This design was run with a modified .lib file in place of the original IHP SG13G2 PDK's. Gate delays, capacitances and power were changed (see the excerpt below), so these are not the results of the original IHP SG13G2. The PDK's .lef, .gds and wire RC files are unchanged.

[src/rtl/spdif_cs_pkg.sv]
// Shared constants and types for the S/PDIF / AES3 channel status sequencer.
package spdif_cs_pkg;

    localparam int unsigned CS_BITS       = 192;
    localparam int unsigned CS_BYTES      = 24;
    localparam int unsigned IDX_W         = 8;
    localparam int unsigned LAST_IDX      = CS_BITS - 1;

    localparam logic [7:0]  CRC_POLY      = 8'h1D;
    localparam logic [7:0]  CRC_INIT      = 8'hFF;
    localparam int unsigned CRC_START_BIT = 184;

    localparam int unsigned CHNUM_LSB     = 20;
    localparam int unsigned CHNUM_MSB     = 23;
    localparam int unsigned PRO_BIT       = 0;

    typedef logic [IDX_W-1:0]   frame_idx_t;
    typedef logic [CS_BITS-1:0] cs_word_t;

    // Host byte-write payload into the shadow buffer
    typedef struct packed {
        logic [2:0] channel;
        logic [4:0] byte_idx;
        logic [7:0] data;
    } cs_wr_t;

endpackage

[src/rtl/spdif_cs_crc8.sv]
// Bit-serial CRC-8 (x^8+x^4+x^3+x^2+1) with block init, per-frame enable and freeze.
module spdif_cs_crc8
    import spdif_cs_pkg::*;
(
    input  logic       clk,
    input  logic       rst_n,
    input  logic       init,
    input  logic       advance,
    input  logic       freeze,
    input  logic       din,
    output logic [7:0] crc_next_c
);

    logic [7:0] crc_q;
    logic       fb;

    // Init wins over advance; frozen while the CRCC byte is being emitted
    always_comb begin
        fb         = crc_q[7] ^ din;
        crc_next_c = crc_q;
        if (init) begin
            crc_next_c = CRC_INIT;
        end else if (advance && !freeze) begin
            crc_next_c = {crc_q[6:0], 1'b0} ^ (fb ? CRC_POLY : 8'h00);
        end
    end

    always_ff @(posedge clk or negedge rst_n) begin
        if (!rst_n) begin
            crc_q <= CRC_INIT;
        end else begin
            crc_q <= crc_next_c;
        end
    end

endmodule

[src/rtl/spdif_channel_status_sequencer.sv]
// Double-buffered channel status source: one C bit per channel per frame, block-atomic
// host updates, optional channel-number insertion and AES3 professional CRCC.
module spdif_channel_status_sequencer
    import spdif_cs_pkg::*;
#(
    parameter int unsigned NUM_CHANNELS     = 2,
    parameter int unsigned AUTO_CHANNEL_NUM = 1,
    parameter int unsigned CRC_EN           = 1
) (
    input  logic                    clock,
    input  logic                    resetN,
    input  logic                    frameAdvance,
    input  logic                    restart,
    input  logic                    wrEn,
    input  logic [2:0]              wrChannel,
    input  logic [4:0]              wrByte,
    input  logic [7:0]              wrData,
    input  logic                    commit,
    output logic [NUM_CHANNELS-1:0] cBits,
    output logic                    blockStart,
    output logic [7:0]              frameIndex,
    output logic                    commitPending
);

    localparam frame_idx_t LAST_IDX_V = frame_idx_t'(LAST_IDX);

    cs_wr_t                       wr;
    frame_idx_t                   idx_d;
    logic                         boundary;
    logic                         swap;
    logic                         wr_ok;
    logic                         pending_d;
    logic                         crc_advance;
    logic                         crc_freeze;
    cs_word_t                     shadow_q [NUM_CHANNELS];
    cs_word_t                     shadow_d [NUM_CHANNELS];
    cs_word_t                     active_q [NUM_CHANNELS];
    cs_word_t                     active_d [NUM_CHANNELS];
    logic [NUM_CHANNELS-1:0][7:0] crc_d;
    logic [NUM_CHANNELS-1:0]      cbits_d;

    // Emitted bit: channel number overrides storage, CRCC overrides byte 23 in pro mode
    function automatic logic cs_bit(input int ch, input frame_idx_t idx,
                                    input cs_word_t word, input logic [7:0] crc);
        logic [3:0]  chnum;
        int unsigned pos;
        chnum = 4'(ch + 1);
        pos   = 32'(idx);
        if (AUTO_CHANNEL_NUM != 0 && pos >= CHNUM_LSB && pos <= CHNUM_MSB) begin
            return chnum[2'(pos - CHNUM_LSB)];
        end
        if (CRC_EN != 0 && word[PRO_BIT] && pos >= CRC_START_BIT) begin
            return crc[3'(LAST_IDX - pos)];
        end
        return word[idx];
    endfunction

    assign wr = {wrChannel, wrByte, wrData};

    always_comb begin
        wr_ok       = wrEn && (32'(wr.channel) < NUM_CHANNELS) && (32'(wr.byte_idx) < CS_BYTES);
        boundary    = restart || (frameAdvance && frameIndex == LAST_IDX_V);
        swap        = boundary && (commitPending || commit);
        pending_d   = !boundary && (commitPending || commit);
        crc_advance = frameAdvance && !restart;
        crc_freeze  = 32'(frameIndex) >= CRC_START_BIT;
        idx_d       = frameIndex;
        if (restart) begin
            idx_d = '0;
        end else if (frameAdvance) begin
            idx_d = (frameIndex == LAST_IDX_V) ? '0 : frameIndex + frame_idx_t'(1);
        end
    end

    // Next shadow includes this cycle's write so a same-cycle swap picks it up
    always_comb begin
        for (int ch = 0; ch < NUM_CHANNELS; ch++) begin
            shadow_d[ch] = shadow_q[ch];
            if (wr_ok && wr.channel == 3'(ch)) begin
                shadow_d[ch][{wr.byte_idx, 3'b000} +: 8] = wr.data;
            end
            active_d[ch] = swap ? shadow_d[ch] : active_q[ch];
            cbits_d[ch]  = cs_bit(ch, idx_d, active_d[ch], crc_d[ch]);
        end
    end

    for (genvar g = 0; g < NUM_CHANNELS; g++) begin : g_ch
        if (CRC_EN != 0) begin : g_crc
            spdif_cs_crc8 u_crc (
                .clk        (clock),
                .rst_n      (resetN),
                .init       (boundary),
                .advance    (crc_advance),
                .freeze     (crc_freeze),
                .din        (cBits[g]),
                .crc_next_c (crc_d[g])
            );
        end else begin : g_nocrc
            assign crc_d[g] = CRC_INIT;
        end
    end

    always_ff @(posedge clock or negedge resetN) begin
        if (!resetN) begin
            frameIndex    <= '0;
            blockStart    <= 1'b1;
            commitPending <= 1'b0;
            cBits         <= '0;
            for (int ch = 0; ch < NUM_CHANNELS; ch++) begin
                shadow_q[ch] <= '0;
                active_q[ch] <= '0;
            end
        end else begin
            frameIndex    <= idx_d;
            blockStart    <= (idx_d == '0);
            commitPending <= pending_d;
            cBits         <= cbits_d;
            for (int ch = 0; ch < NUM_CHANNELS; ch++) begin
                shadow_q[ch] <= shadow_d[ch];
                active_q[ch] <= active_d[ch];
            end
        end
    end

endmodule

[config.mk]
export PLATFORM = ihp-sg13g2
export DESIGN_NAME = spdif_channel_status_sequencer
export DESIGN_NICKNAME = d
export VERILOG_FILES = /design/src/rtl/spdif_cs_pkg.sv /design/src/rtl/spdif_cs_crc8.sv /design/src/rtl/spdif_channel_status_sequencer.sv
export SDC_FILE = /design/constraint.sdc
export NUM_CORES = 2
export LEC_CHECK = 0
export ABC_AREA = 1
export BUFFER_PORTS_ARGS = -buffer_cell sg13g2_buf_4
export CORE_MARGIN = 25
export CORE_UTILIZATION = 35
export CTS_BUF_LIST = sg13g2_buf_16
export DETAILED_ROUTE_END_ITERATION = 12
export HOLD_SLACK_MARGIN = 0.15
export LIB_FILES = /design/modified/sg13g2_stdcell_typ_1p20V_25C.lib
export PLACE_DENSITY = 0.52
export REMOVE_ABC_BUFFERS = 1
export SYNTH_ARGS = -nofsm -noshare
export SYNTH_HDL_FRONTEND = slang
export SYNTH_HIERARCHICAL = 1
export SYNTH_SLANG_ARGS = --single-unit
[constraint.sdc]
create_clock -name clock -period 3.8 [get_ports clock]
set_input_delay 0.19 -clock clock [delete_from_list [all_inputs] [get_ports clock]]
set_output_delay 0.19 -clock clock [all_outputs]
set_load 0.1 [all_outputs]
[ihp-sg13g2_excerpts/config.mk]
# Excerpt of ihp-sg13g2/config.mk
# A value set with ?= is a default, which the design's own settings replace.
export DONT_USE_CELLS += \
sg13g2_lgcp_1 \
sg13g2_sighold \
sg13g2_slgcp_1 \
sg13g2_dfrbp_2
export IO_PLACER_V ?= Metal2
export IO_PLACER_H ?= Metal3
export MIN_ROUTING_LAYER    ?= Metal2
export MAX_ROUTING_LAYER    ?= Metal5
[ihp-sg13g2_excerpts/tech.lef]
# Excerpt of ihp-sg13g2/lef/sg13g2_tech.lef
LAYER Metal2
  TYPE ROUTING ;
  DIRECTION VERTICAL ;
  PITCH 0.48 ;
  WIDTH 0.20 ;
END Metal2
LAYER Metal3
  TYPE ROUTING ;
  DIRECTION HORIZONTAL ;
  PITCH 0.42 ;
  WIDTH 0.20 ;
END Metal3
LAYER Metal4
  TYPE ROUTING ;
  DIRECTION VERTICAL ;
  PITCH 0.48 ;
  WIDTH 0.20 ;
END Metal4
LAYER Metal5
  TYPE ROUTING ;
  DIRECTION HORIZONTAL ;
  PITCH 0.42 ;
  WIDTH 0.20 ;
END Metal5
# Excerpt of ihp-sg13g2/lef/sg13g2_stdcell.lef
SITE CoreSite
  CLASS CORE ;
  SIZE 0.48 BY 3.78 ;
END CoreSite
[ihp-sg13g2_excerpts/setRC.tcl]
# Excerpt of ihp-sg13g2/setRC.tcl
# Resistance in kohm and capacitance in pF, per um of wire. Final timing uses extracted values instead.
set_layer_rc -layer Metal2 -resistance 2.53519E-03 -capacitance 1.69121E-04
set_layer_rc -layer Metal3 -resistance 1.54329E-03 -capacitance 1.82832E-04
set_layer_rc -layer Metal4 -resistance 6.31424E-04 -capacitance 1.66454E-04
set_layer_rc -layer Metal5 -resistance 6.84051E-04 -capacitance 8.57431E-05
set_wire_rc -signal -resistance 2.07259E-03 -capacitance 1.73072E-04
set_wire_rc -clock -resistance 2.48603E-03 -capacitance 1.44812E-04
[ihp-sg13g2_excerpts/modified/cells.lib]
/* modified .lib: these are not the original PDK's values */
/* Excerpt of the modified library that the flow read. It holds, for a selection of cell families,
   the type with the most total area after synthesis. Some cells of the worst setup path after
   synthesis are included. Some of that path's arcs have their delay table, with only the index
   points near the path's slews and loads. Further tables are examples, with their first few index
   points only. Everything else is left out. */
/* /design/modified/sg13g2_stdcell_typ_1p20V_25C.lib (modified) */
library (sg13g2_stdcell_typ_1p20V_25C) {
  delay_model : table_lookup;
  capacitive_load_unit (1,pf);
  leakage_power_unit : "1pW";
  time_unit : "1ns";
  voltage_unit : "1V";
  nom_voltage : 1.2;
  power_lut_template (POWER_7x7ds1) {
    variable_1 : input_transition_time;
    variable_2 : total_output_net_capacitance;
  }
  lu_table_template (TIMING_DELAY_7x7ds1) {
    variable_1 : input_net_transition;
    variable_2 : total_output_net_capacitance;
  }
  power_lut_template (passive_POWER_7x1ds1) {
    variable_1 : input_transition_time;
  }
  cell (sg13g2_a21oi_1) {
    area : 9.072;
    cell_leakage_power : 105.319;
    pin (Y) {
      direction : "output";
      function : "!((A1*A2)+B1)";
      max_capacitance : 0.3;
      timing () {
        related_pin : "A1";
        timing_sense : negative_unate;
        timing_type : combinational;
        cell_rise (TIMING_DELAY_7x7ds1) {
          index_1 ("0.0186, 0.0966, 0.174");
          index_2 ("0.001, 0.0234");
          values ( \
            "0.0727108, 0.27699", \
            "0.112604, 0.327301", \
            "0.134442, 0.369601" \
          );
        }
      }
    }
    pin (A1) {
      direction : "input";
      capacitance : 0.00286322;
    }
    pin (A2) {
      direction : "input";
      capacitance : 0.00289702;
    }
    pin (B1) {
      direction : "input";
      capacitance : 0.00273438;
    }
  }
  cell (sg13g2_and2_1) {
    area : 9.072;
    cell_leakage_power : 89.4465;
    pin (X) {
      direction : "output";
      function : "(A*B)";
      max_capacitance : 0.3;
      timing () {
        related_pin : "A";
        timing_sense : positive_unate;
        timing_type : combinational;
        cell_rise (TIMING_DELAY_7x7ds1) {
          index_1 ("0.0186, 0.0966, 0.174");
          index_2 ("0.001, 0.0234");
          values ( \
            "0.114695, 0.233692", \
            "0.170383, 0.291064", \
            "0.206927, 0.329037" \
          );
        }
      }
      internal_power () {
        related_pin : "B";
        rise_power (POWER_7x7ds1) {
          index_1 ("0.0186, 0.0966, 0.174");
          index_2 ("0.001, 0.0234, 0.039");
          values ( \
            "0.0100123, 0.010528, 0.010531", \
            "0.00969643, 0.0101581, 0.0102815", \
            "0.00963889, 0.0100237, 0.0100682" \
          );
        }
      }
    }
    pin (A) {
      direction : "input";
      capacitance : 0.00302565;
    }
    pin (B) {
      direction : "input";
      capacitance : 0.00301798;
    }
  }
  cell (sg13g2_buf_8) {
    area : 23.5872;
    cell_leakage_power : 422.541;
    pin (X) {
      direction : "output";
      function : "A";
      max_capacitance : 2.4;
      timing () {
        related_pin : "A";
        timing_sense : positive_unate;
        timing_type : combinational;
        cell_fall (TIMING_DELAY_7x7ds1) {
          index_1 ("0.0186, 0.0966");
          index_2 ("0.001, 0.1872, 0.312");
          values ( \
            "0.0699753, 0.142728, 0.182375", \
            "0.11122, 0.185316, 0.225029" \
          );
        }
      }
    }
    pin (A) {
      direction : "input";
      capacitance : 0.00865144;
    }
  }
  cell (sg13g2_dfrbpq_1) {
    area : 48.9888;
    cell_leakage_power : 510.516;
    pin (Q) {
      direction : "output";
      function : "IQ";
      max_capacitance : 0.3;
      timing () {
        related_pin : "CLK";
        timing_sense : non_unate;
        timing_type : rising_edge;
        cell_rise (TIMING_DELAY_7x7ds1) {
          index_1 ("0.0186, 0.0966, 0.174");
          index_2 ("0.108, 0.18, 0.3");
          values ( \
            "0.542978, 0.779999, 1.17485", \
            "0.588178, 0.825349, 1.22098", \
            "0.61851, 0.855587, 1.25287" \
          );
        }
      }
    }
    pin (CLK) {
      direction : "input";
      capacitance : 0.00337901;
      internal_power () {
        rise_power (passive_POWER_7x1ds1) {
          index_1 ("0.0186, 0.0966");
          values ( \
            "0.0134771, 0.0130058" \
          );
        }
      }
    }
    pin (D) {
      direction : "input";
      capacitance : 0.00173194;
    }
    pin (RESET_B) {
      direction : "input";
      capacitance : 0.00620573;
    }
    ff (IQ,IQN) {
      clear : "RESET_B'";
      clocked_on : "CLK";
      next_state : "D";
    }
  }
  cell (sg13g2_inv_1) {
    area : 5.4432;
    cell_leakage_power : 64.8933;
    pin (Y) {
      direction : "output";
      function : "!(A)";
      max_capacitance : 0.3;
      timing () {
        related_pin : "A";
        timing_sense : negative_unate;
        timing_type : combinational;
        cell_fall (TIMING_DELAY_7x7ds1) {
          index_1 ("0.174, 0.3294, 0.6408");
          index_2 ("0.001, 0.0234");
          values ( \
            "0.0826672, 0.249108", \
            "0.104908, 0.332658", \
            "0.135409, 0.456071" \
          );
        }
      }
    }
    pin (A) {
      direction : "input";
      capacitance : 0.00346961;
    }
  }
  cell (sg13g2_mux2_1) {
    area : 18.144;
    cell_leakage_power : 216.778;
    pin (X) {
      direction : "output";
      function : "(!S*A0)+(S*A1)";
      max_capacitance : 0.3;
      timing () {
        related_pin : "A0";
        timing_sense : positive_unate;
        timing_type : combinational;
        cell_rise (TIMING_DELAY_7x7ds1) {
          index_1 ("0.0186, 0.0966, 0.174");
          index_2 ("0.001, 0.0234, 0.039");
          values ( \
            "0.113533, 0.215019, 0.278809", \
            "0.164568, 0.266532, 0.330461", \
            "0.199297, 0.302544, 0.366679" \
          );
        }
      }
    }
    pin (A0) {
      direction : "input";
      capacitance : 0.00347569;
    }
    pin (A1) {
      direction : "input";
      capacitance : 0.00360576;
    }
    pin (S) {
      direction : "input";
      capacitance : 0.00631289;
    }
  }
  cell (sg13g2_nand2_1) {
    area : 7.2576;
    cell_leakage_power : 78.8082;
    pin (Y) {
      direction : "output";
      function : "!(A*B)";
      max_capacitance : 0.3;
      internal_power () {
        related_pin : "B";
        rise_power (POWER_7x7ds1) {
          index_1 ("0.0186, 0.0966");
          index_2 ("0.001, 0.0234");
          values ( \
            "0.00234014, 0.00251714", \
            "0.00215713, 0.00235383" \
          );
        }
      }
    }
    pin (A) {
      direction : "input";
      capacitance : 0.00271277;
    }
    pin (B) {
      direction : "input";
      capacitance : 0.00279943;
    }
  }
  cell (sg13g2_nand2_2) {
    area : 10.8864;
    pin (Y) {
      direction : "output";
      function : "!(A*B)";
      max_capacitance : 0.6;
      timing () {
        related_pin : "B";
        timing_sense : negative_unate;
        timing_type : combinational;
        cell_rise (TIMING_DELAY_7x7ds1) {
          index_1 ("0.0186, 0.0966, 0.174");
          index_2 ("0.001, 0.0468");
          values ( \
            "0.0297814, 0.109293", \
            "0.059015, 0.16154", \
            "0.0740513, 0.203336" \
          );
        }
      }
    }
    pin (A) {
      direction : "input";
      capacitance : 0.00525612;
    }
    pin (B) {
      direction : "input";
      capacitance : 0.00537034;
    }
  }
  cell (sg13g2_nand3_1) {
    area : 9.072;
    pin (Y) {
      direction : "output";
      function : "!(A*B*C)";
      max_capacitance : 0.3;
      timing () {
        related_pin : "C";
        timing_sense : negative_unate;
        timing_type : combinational;
        cell_fall (TIMING_DELAY_7x7ds1) {
          index_1 ("0.0186, 0.0966");
          index_2 ("0.001, 0.0234");
          values ( \
            "0.0691528, 0.232941", \
            "0.1003, 0.270753" \
          );
        }
      }
    }
    pin (A) {
      direction : "input";
      capacitance : 0.00270698;
    }
    pin (B) {
      direction : "input";
      capacitance : 0.00282892;
    }
    pin (C) {
      direction : "input";
      capacitance : 0.00280042;
    }
  }
  cell (sg13g2_nor2_1) {
    area : 7.2576;
    cell_leakage_power : 52.2418;
    pin (Y) {
      direction : "output";
      function : "!(A+B)";
      max_capacitance : 0.3;
      timing () {
        related_pin : "A";
        timing_sense : negative_unate;
        timing_type : combinational;
        cell_rise (TIMING_DELAY_7x7ds1) {
          index_1 ("0.0186, 0.0966, 0.174");
          index_2 ("0.001, 0.0234");
          values ( \
            "0.0520154, 0.214417", \
            "0.0813571, 0.25301", \
            "0.0973003, 0.286683" \
          );
        }
      }
    }
    pin (A) {
      direction : "input";
      capacitance : 0.0040441;
    }
    pin (B) {
      direction : "input";
      capacitance : 0.00388235;
    }
  }
  cell (sg13g2_nor2_2) {
    area : 10.8864;
    pin (Y) {
      direction : "output";
      function : "!(A+B)";
      max_capacitance : 0.3;
      timing () {
        related_pin : "B";
        timing_sense : negative_unate;
        timing_type : combinational;
        cell_fall (TIMING_DELAY_7x7ds1) {
          index_1 ("0.0966, 0.174");
          index_2 ("0.001, 0.0234, 0.039");
          values ( \
            "0.0479053, 0.107942, 0.135706", \
            "0.0602414, 0.139951, 0.175465" \
          );
        }
      }
    }
    pin (A) {
      direction : "input";
      capacitance : 0.00771842;
    }
    pin (B) {
      direction : "input";
      capacitance : 0.00745375;
    }
  }
  cell (sg13g2_o21ai_1) {
    area : 9.072;
    cell_leakage_power : 134.238;
    pin (Y) {
      direction : "output";
      function : "!((A1+A2)*B1)";
      max_capacitance : 0.3;
      timing () {
        related_pin : "A1";
        timing_sense : negative_unate;
        timing_type : combinational;
        cell_rise (TIMING_DELAY_7x7ds1) {
          index_1 ("0.0186, 0.0966");
          index_2 ("0.001, 0.0234");
          values ( \
            "0.111625, 0.373457", \
            "0.159232, 0.427573" \
          );
        }
      }
    }
    pin (A1) {
      direction : "input";
      capacitance : 0.00310183;
    }
    pin (A2) {
      direction : "input";
      capacitance : 0.00307335;
    }
    pin (B1) {
      direction : "input";
      capacitance : 0.00295286;
    }
  }
  cell (sg13g2_or2_1) {
    area : 9.072;
    cell_leakage_power : 124.087;
    pin (X) {
      direction : "output";
      function : "(A+B)";
      max_capacitance : 0.3;
      timing () {
        related_pin : "A";
        timing_sense : positive_unate;
        timing_type : combinational;
        cell_rise (TIMING_DELAY_7x7ds1) {
          index_1 ("0.0186, 0.0966");
          index_2 ("0.001, 0.0234");
          values ( \
            "0.0873684, 0.189629", \
            "0.144972, 0.248043" \
          );
        }
      }
    }
    pin (A) {
      direction : "input";
      capacitance : 0.00288844;
    }
    pin (B) {
      direction : "input";
      capacitance : 0.00268763;
    }
  }
  cell (sg13g2_xnor2_1) {
    area : 14.5152;
    cell_leakage_power : 120.756;
    pin (Y) {
      direction : "output";
      function : "!(A^B)";
      max_capacitance : 0.3;
      timing () {
        related_pin : "A";
        timing_sense : non_unate;
        timing_type : combinational;
        cell_rise (TIMING_DELAY_7x7ds1) {
          index_1 ("0.0186, 0.0966, 0.174");
          index_2 ("0.001, 0.0234, 0.039");
          values ( \
            "0.0565719, 0.193872, 0.287401", \
            "0.0852153, 0.227326, 0.321234", \
            "0.103009, 0.256222, 0.350941" \
          );
        }
      }
    }
    pin (A) {
      direction : "input";
      capacitance : 0.00742076;
    }
    pin (B) {
      direction : "input";
      capacitance : 0.00671657;
    }
  }
}
(results with the modified .lib)
# Word-level counts from Yosys, hierarchy flattened
# Index checks and enable logic that the tools add are counted.
dict set report word_totals {
  ff_bits 796
  latch_bits 0
  ram_bits 0
  rom_bits 0
  in_bits 22
  out_inout_bits 12
  word_cells 90
  n_memories 0
}
dict set report op_classes {
  addsub 4
  mul 0
  div_mod_pow 0
  order_cmp 9
  eq_ne 2
  n_shift 2
  muxes 40
  bitwise_logic 4
  n_reduce_logical 19
}
# op count
set ops {}
lappend ops {{192-bit 2-to-1 mux} 4}
lappend ops {{192-bit bitwise mux} 2}
lappend ops {{8-bit by 10-bit variable shift with 192-bit output, first input constant} 1}
lappend ops {{8-bit by 10-bit variable part select with 192-bit output} 1}
lappend ops {{8-bit 2-to-1 mux} 7}
lappend ops {{1-bit 2-to-1 mux} 19}
lappend ops {{1-bit binary-select mux with 8-bit select} 2}
lappend ops {{8-bit >= comparator, second input constant} 2}
lappend ops {{8-bit XOR} 2}
lappend ops {{1-bit logical AND} 12}
lappend ops {{5-bit 2-to-1 mux} 2}
lappend ops {{8-bit negator with 10-bit output} 1}
lappend ops {{8-bit by 9-bit < comparator with 1-bit output, second input constant} 1}
lappend ops {{8-bit by 1-bit adder with 8-bit output, second input constant} 1}
lappend ops {{8-bit equality test, second input constant} 1}
lappend ops {{8-bit by 5-bit >= comparator with 1-bit output, second input constant} 1}
lappend ops {{8-bit by 5-bit <= comparator with 1-bit output, second input constant} 1}
lappend ops {{8-bit logical NOT} 1}
lappend ops {{1-bit binary-select mux with 3-bit select} 2}
lappend ops {{5-bit < comparator, second input constant} 1}
lappend ops {{1-bit binary-select mux with 2-bit select} 2}
lappend ops {{3-bit by 4-bit < comparator with 1-bit output, second input constant} 1}
lappend ops {{3-bit by 1-bit equality test with 1-bit output, second input constant} 1}
lappend ops {{1-bit logical NOT} 3}
lappend ops {{7 further kinds} 9}

# Longest topological paths before layout
dict set report logic_depth {
  word_depth 11
  ltp_mapped 28
  depth_no_buf 26
}

# Cells and area by module
# The synthesis kept the hierarchy.
# mod instances cells_each area_each_um2
set modules_own_cells {}
lappend modules_own_cells {spdif_channel_status_sequencer 1 4550 72281.8}
lappend modules_own_cells {spdif_cs_crc8 2 61 820.1}

# Worst setup path after synthesis
# Ideal clock, no wire load.
dict set report synth_timing {
  path_kind {flip-flop to flip-flop}
  start {register frameIndex[5]}
  end {register cBits[1]}
  t_arrival_ps 2973
  required_ps 3655
  slack_ps 681
  path_stages_with_launch 25
  n_path_buf 4
  period_less_slack_ps 3119
  path_cell_list {dfrbpq_1 inv_1 nor3_1 nand3_1 nand2_2 nand2_2 buf_8 inv_8 buf_16 buf_8 buf_4 nand3_1 nand3_1 nand2_1 nor2_1 nor2_1 nor2_1 nand3_1 nor2b_2 nor2_1 nor2_2 nand2_2 nand2_2 nand2_2 nand2_1}
}
# item line
set synth_rtl {}
lappend synth_rtl {{start: declaration} spdif_channel_status_sequencer.sv:21} ;# output logic [7:0] frameIndex,
lappend synth_rtl {{start signal: assignment} spdif_channel_status_sequencer.sv:114} ;# frameIndex <= idx_d;
lappend synth_rtl {{8-bit equality test (*)} spdif_channel_status_sequencer.sv:62} ;# boundary = restart || (frameAdvance && frameIndex == LAST_IDX_V);
lappend synth_rtl {{1-bit logical AND (*)} spdif_channel_status_sequencer.sv:62}
lappend synth_rtl {{1-bit logical OR (*)} spdif_channel_status_sequencer.sv:62}
lappend synth_rtl {{net boundary} spdif_channel_status_sequencer.sv:29} ;# logic boundary;
lappend synth_rtl {{branches (longest 5 deep; another with 192-bit 2-to-1 mux)} n/a}
lappend synth_rtl {{1-bit 2-to-1 mux (*)} spdif_channel_status_sequencer.sv:55} ;# return word[idx];
lappend synth_rtl {{1-bit 2-to-1 mux (*)} spdif_channel_status_sequencer.sv:52} ;# if (CRC_EN != 0 && word[PRO_BIT] && pos >= CRC_START_BIT) begin
lappend synth_rtl {{net cbits_d[1]} spdif_channel_status_sequencer.sv:40} ;# logic [NUM_CHANNELS-1:0] cbits_d;
lappend synth_rtl {{end signal: assignment} spdif_channel_status_sequencer.sv:117} ;# cBits <= cbits_d;
lappend synth_rtl {{end: declaration} spdif_channel_status_sequencer.sv:19} ;# output logic [NUM_CHANNELS-1:0] cBits,
# Mark *: on every way through the listed nets, which the timed path passes. The select of a mux whose other input is x is not followed.

# Worst setup path in the final report
dict set report layout_timing {
  start {input frameAdvance}
  end {register cBits[0]}
}
dict set report layout_between {
  elab_chain_cells 9
}
# item line
set layout_rtl {}
lappend layout_rtl {{start: declaration} spdif_channel_status_sequencer.sv:12} ;# input logic frameAdvance,
lappend layout_rtl {{branches (longest 8 deep; another with 192-bit 2-to-1 mux)} n/a}
lappend layout_rtl {{1-bit 2-to-1 mux (*)} spdif_channel_status_sequencer.sv:52}
lappend layout_rtl {{net cbits_d[0]} spdif_channel_status_sequencer.sv:40}
# Marks and branches as above.

# Use of the excerpt's cells after synthesis
# lib_cell count area_um2
set synth_cells_by_type {}
lappend synth_cells_by_type {dfrbpq_1 796 38995.1}
lappend synth_cells_by_type {nand2_1 1178 8549.5}
lappend synth_cells_by_type {nand3_1 717 6504.6}
lappend synth_cells_by_type {and2_1 309 2803.2}
lappend synth_cells_by_type {buf_8 82 1934.2}
lappend synth_cells_by_type {nand2_2 122 1328.1}
lappend synth_cells_by_type {nor2_1 152 1103.2}
lappend synth_cells_by_type {inv_1 179 974.3}
lappend synth_cells_by_type {o21ai_1 55 499.0}
lappend synth_cells_by_type {nor2_2 28 304.8}
lappend synth_cells_by_type {a21oi_1 13 117.9}
lappend synth_cells_by_type {mux2_1 5 90.7}
lappend synth_cells_by_type {xnor2_1 4 58.1}
lappend synth_cells_by_type {or2_1 1 9.1}
lappend synth_cells_by_type {{other types (23)} 1031 10650.2}
lappend synth_cells_by_type {total 4672 73922.0}

# Worst setup path after synthesis, arc by arc
# Ideal clock, no wire load.
dict set report synth_launch {
  path_kind {flip-flop to flip-flop}
  launch_clock_arrival_ns 0.0000
}
# lib_cell arc edges in_slew_ns output_load_pF arc_delay_ns
set synth_path_arcs {}
lappend synth_path_arcs {dfrbpq_1 {CLK -> Q} {rise -> rise} 0.0000 0.1115 0.5439}
lappend synth_path_arcs {inv_1 {A -> Y} {rise -> fall} 0.5433 0.0156 0.3161}
lappend synth_path_arcs {nor3_1 {C -> Y} {fall -> rise} 0.2418 0.0062 0.1994}
lappend synth_path_arcs {nand3_1 {B -> Y} {rise -> fall} 0.1824 0.0052 0.1542}
lappend synth_path_arcs {nand2_2 {A -> Y} {fall -> rise} 0.1044 0.0480 0.1627}
lappend synth_path_arcs {nand2_2 {A -> Y} {rise -> fall} 0.1402 0.0085 0.0937}
lappend synth_path_arcs {buf_8 {A -> X} {fall -> fall} 0.0700 0.0508 0.1169}
lappend synth_path_arcs {inv_8 {A -> Y} {fall -> rise} 0.0398 0.0351 0.0558}
lappend synth_path_arcs {buf_16 {A -> X} {rise -> rise} 0.0476 0.0648 0.0918}
lappend synth_path_arcs {buf_8 {A -> X} {rise -> rise} 0.0346 0.0363 0.0860}
lappend synth_path_arcs {buf_4 {A -> X} {rise -> rise} 0.0356 0.0291 0.1144}
lappend synth_path_arcs {nand3_1 {C -> Y} {rise -> fall} 0.0515 0.0057 0.1172}
lappend synth_path_arcs {nand3_1 {A -> Y} {fall -> rise} 0.0962 0.0029 0.0681}
lappend synth_path_arcs {nand2_1 {B -> Y} {rise -> fall} 0.0508 0.0041 0.0711}
lappend synth_path_arcs {nor2_1 {A -> Y} {fall -> rise} 0.0500 0.0040 0.0859}
lappend synth_path_arcs {nor2_1 {B -> Y} {rise -> fall} 0.0705 0.0038 0.0553}
lappend synth_path_arcs {nor2_1 {B -> Y} {fall -> rise} 0.0407 0.0029 0.0664}
lappend synth_path_arcs {nand3_1 {C -> Y} {rise -> fall} 0.0599 0.0035 0.1044}
lappend synth_path_arcs {nor2b_2 {B_N -> Y} {fall -> fall} 0.0716 0.0041 0.1229}
lappend synth_path_arcs {nor2_1 {A -> Y} {fall -> rise} 0.0318 0.0076 0.1057}
lappend synth_path_arcs {nor2_2 {B -> Y} {rise -> fall} 0.1120 0.0052 0.0622}
lappend synth_path_arcs {nand2_2 {B -> Y} {fall -> rise} 0.0446 0.0053 0.0478}
lappend synth_path_arcs {nand2_2 {A -> Y} {rise -> fall} 0.0354 0.0052 0.0506}
lappend synth_path_arcs {nand2_2 {A -> Y} {fall -> rise} 0.0401 0.0028 0.0343}
lappend synth_path_arcs {nand2_1 {A -> Y} {rise -> fall} 0.0371 0.0017 0.0470}
dict set report synth_capture {
  t_arrival_ns 2.9734
  required_ns 3.6547
  slack_ns 0.6812
}

(results with the modified .lib)
==> flow_summary.toml <==
[outcome]
status = "finished with violations"
violations = "max-fanout violations"

[placement]
dp_slack_ns = -0.138
place_area_mm2 = 0.0756
gp_congestion = 0.473
dp_hpwl_um = 130000
io_buffer_count = 33

[sta]
fin_skew_ns = 0.00925
drv_fanout = 2
finalSetupViolations = 0
layout_setup_ws_ns = 0.232
fmax_mhz = 280
finalCritPeriodShare_pct = 93.9
max_slew_margin_pct = 73.8
worst_slew_pin_slew_ns = 0.657
hold_violations = 0
slew_violations = 0
min_period_ns = 3.57

[detailed_routing]
antenna_left = 0
drtIter0Drc = 1588
drt-pass1-iter-count = 5
wl_metal4_um = 3520
routedWlPerCell_um = 32.9
vias = 32500
wl_metal2_um = 86800
totalWireLength_um = 172000
wl_metal3_um = 81800
vias_per_cell = 6.22
drc = 0

[die]
coreArea_mm2 = 0.210
die_y_um = 510
dieArea_mm2 = 0.260
initial_core_util_pct = 35.2
dieWidth_um = 510
tap_cells = 0
rows = 121
io-pin-count = 34

[worst_setup_path]
worstReg2RegEnd = "cBits[0]$_DFF_PN0_"
critPathLaunchType = "input port"
cp-end-kind = "register"
worstPathRequired_ns = 4.06
r2r_cells = 22
cp_max_fo = 8
critPathArrivalTime_ns = 3.83
r2r_slack_ns = 0.28
crit_type = "in2reg"
regToRegStartpoint = "frameIndex[0]$_DFF_PN0_"

[synth]
synth.most_common_cell = "nand2_1"
synth_common_cells = "1178 x nand2_1, 796 x dfrbpq_1, 717 x nand3_1, 426 x nand2b_1, 309 x and2_1"
synthMuxAreaShare_pct = 0.123
yosys-top-cells-area = "dfrbpq_1 53%, nand2_1 12%, nand3_1 8.8%, nand2b_1 5.2%, and2_1 3.8%"
synth.distinct_cells = 37
synth_top_area_share_pct = 52.8
synth_ff_type = "dfrbpq_1"
synth_compound_area_share_pct = 1.14
yosysSeqAreaShare_pct = 52.8
synth_seq_cells = 796
syn-cell-area_mm2 = 0.0739
synth-simple-area-share_pct = 37.4
yosys.area.top_type = "dfrbpq_1"
synth_comb_area_leader = "simple AND/OR/NAND/NOR gates"
synth_xor_area_share_pct = 0.137
syn_inst = 4672
yosysWarnings = 5
postSynthAreaPerCell_um2 = 15.8

[job]
max-cap-violations = 0

[layout]
drive_above_1_share_pct = 10.5
fin_nets = 5244
final_cell_area_mm2 = 0.0818
area_growth_pct = 10.6
final_core_util_pct = 39.0

[pwr]
switchingPower_mw = 4.15
power.density_mw_per_mm2 = 294
seqPwrFrac_pct = 61.5
power.total_mw = 24.1
pwr-share-comb_pct = 8.7
switching_share_pct = 17.2
peakVddDrop_uv = 10300
p_leak_nw = 6680
internal_power_mw = 19.9
clkPwrFrac_pct = 29.7

[clock_network]
insertion_delay_ns = 0.41
clk_path_buf_depth = 3
cts_tree = "built"
clock-root-buffer = "buf_16"
numCtsBuffers = 117
cts_max_level = 4
clock-sinks = 796
cts.clk_slew.worst_paths_ns = 0.03

[global_route]
grt_max_degree = 17
antenna_found_initial = 1
track_usage_pct = 8.50
first_global_vias = 33500
grt_pass1_wl_um = 253000
overflow = 0

[hold_path]
hold_path_class = "in2async"
## routing by layer
layer | part of all wire (%) | up-vias | global-route usage (%)
Metal4 | 2.0 | 0 | 0.100
Metal1 | - | 16800 | -
Metal5 | 0 | - | 0
Metal2 | 50 | 15300 | 19.7
Metal3 | 48 | 415 | 14.6
## critical path: stages
cell and delay, ns:
dlygate4sd3_1 0.41, buf_4 0.09, nand2_2 0.05, inv_1 0.07
nand2_2 0.07, inv_1 0.07, o21ai_1 0.24, nor2_1 0.11
buf_1 0.24, inv_4 0.27, nand2_1 0.32, inv_2 0.34
buf_1 0.29, nand2_1 0.12, nand3_1 0.14, buf_4 0.15
nand3_1 0.11, buf_4 0.14, nand2_1 0.05, nor2b_2 0.13
nand2_2 0.07, nand2_2 0.05, nand2_2 0.06, nand2_2 0.04
## registers in the layout (all words and copies together) (netlist names)
name and count:
shadow_q 384, cBits 2, blockStart 1, active_q 384, g_ch.g_crc.u_crc/crc_q 16, frameIndex 8, commitPending 1
## layout make-up
cell class / instances / area [um^2]
antenna: 1 / 5.44
clock inverter: 1 / 10.9
timing repair buffer: 758 / 6790
fill: 13100 / 128000
inverter: 227 / 1410
clock buffer: 129 / 5850
sequential: 796 / 39000
multi-input combinational: 3322 / 28700
## logic make-up after synthesis
group,count (synthesis)
and+or+nand+nor,3224
DFF,796
buffers and inverters,554
AOI/OAI and AO/OA,86
xor gates and xnor gates,7
muxes,5
## repair_timing
item,in CTS,in global routing
hold endpoints to repair,55,0
hold buffers,13,0
resized for setup,0,12
setup buffers,0,4
setup endpoints to repair,0,2
## how the worst max path moves through the flow
stage	start	endpoint	depth (start not counted)
floorplan	frameIndex[5]$_DFF_PN0_	cBits[0]$_DFF_PN0_	23
global placement	wrByte[4]	cBits[1]$_DFF_PN0_	24
detailed placement	wrEn	cBits[1]$_DFF_PN0_	25
CTS	frameIndex[0]$_DFF_PN0_	cBits[1]$_DFF_PN0_	23
global route	frameIndex[0]$_DFF_PN0_	cBits[1]$_DFF_PN0_	24
finish	frameAdvance	cBits[0]$_DFF_PN0_	24
## through the flow
stage / instances / setup TNS [ns] / hold WS, ns
after floorplan: 4345 / -1552.33 / 0.305
after global placement: 5086 / -0.199 / 0.340
after detailed placement: 5086 / -0.179 / 0.344
after CTS: 5229 / 0 / 0.175
after global routing: 5233 / -0.0313 / 0.188
final: 5234 / 0 / 0.239
## layout by cell type, fill, tap and decap left out
cell type,count
nand2b_1,426
nor2_1,151
antennanp,1
and3_1,1
nor4_2,1
inv_8,2
dlygate4sd3_1,13
inv_4,18
o21ai_1,55
nand2_2,123
nor2b_2,5
nand2b_2,5
buf_16,130
buf_1,553
inv_2,30
nor2_2,29
nor3_1,11
and2_1,309
a21oi_1,11
nor4_1,1
nor2b_1,42
a21oi_2,6
nand3b_1,4
inv_1,178
xor2_1,3
nand3_1,717
buf_8,29
a21o_1,2
buf_2,94
a22oi_1,8
dfrbpq_1,796
xnor2_1,4
nor3_2,8
nand4_1,213
nand2_1,1177
a221oi_1,4
mux2_1,5
buf_4,68
or2_1,1
## power by group through the flow
stage          registers, mW  clock network (mW)  logic [mW]
2_1_floorplan           14.9                   0        1.42
3_3_place_gp            14.9                   0        2.09
3_5_place_dp            14.9                   0        2.09
4_1_cts                 14.8                7.19        2.11
5_1_grt                 14.8                7.49        2.33
6_report                14.8                7.15        2.10
(Power assumes the default switching activity.)
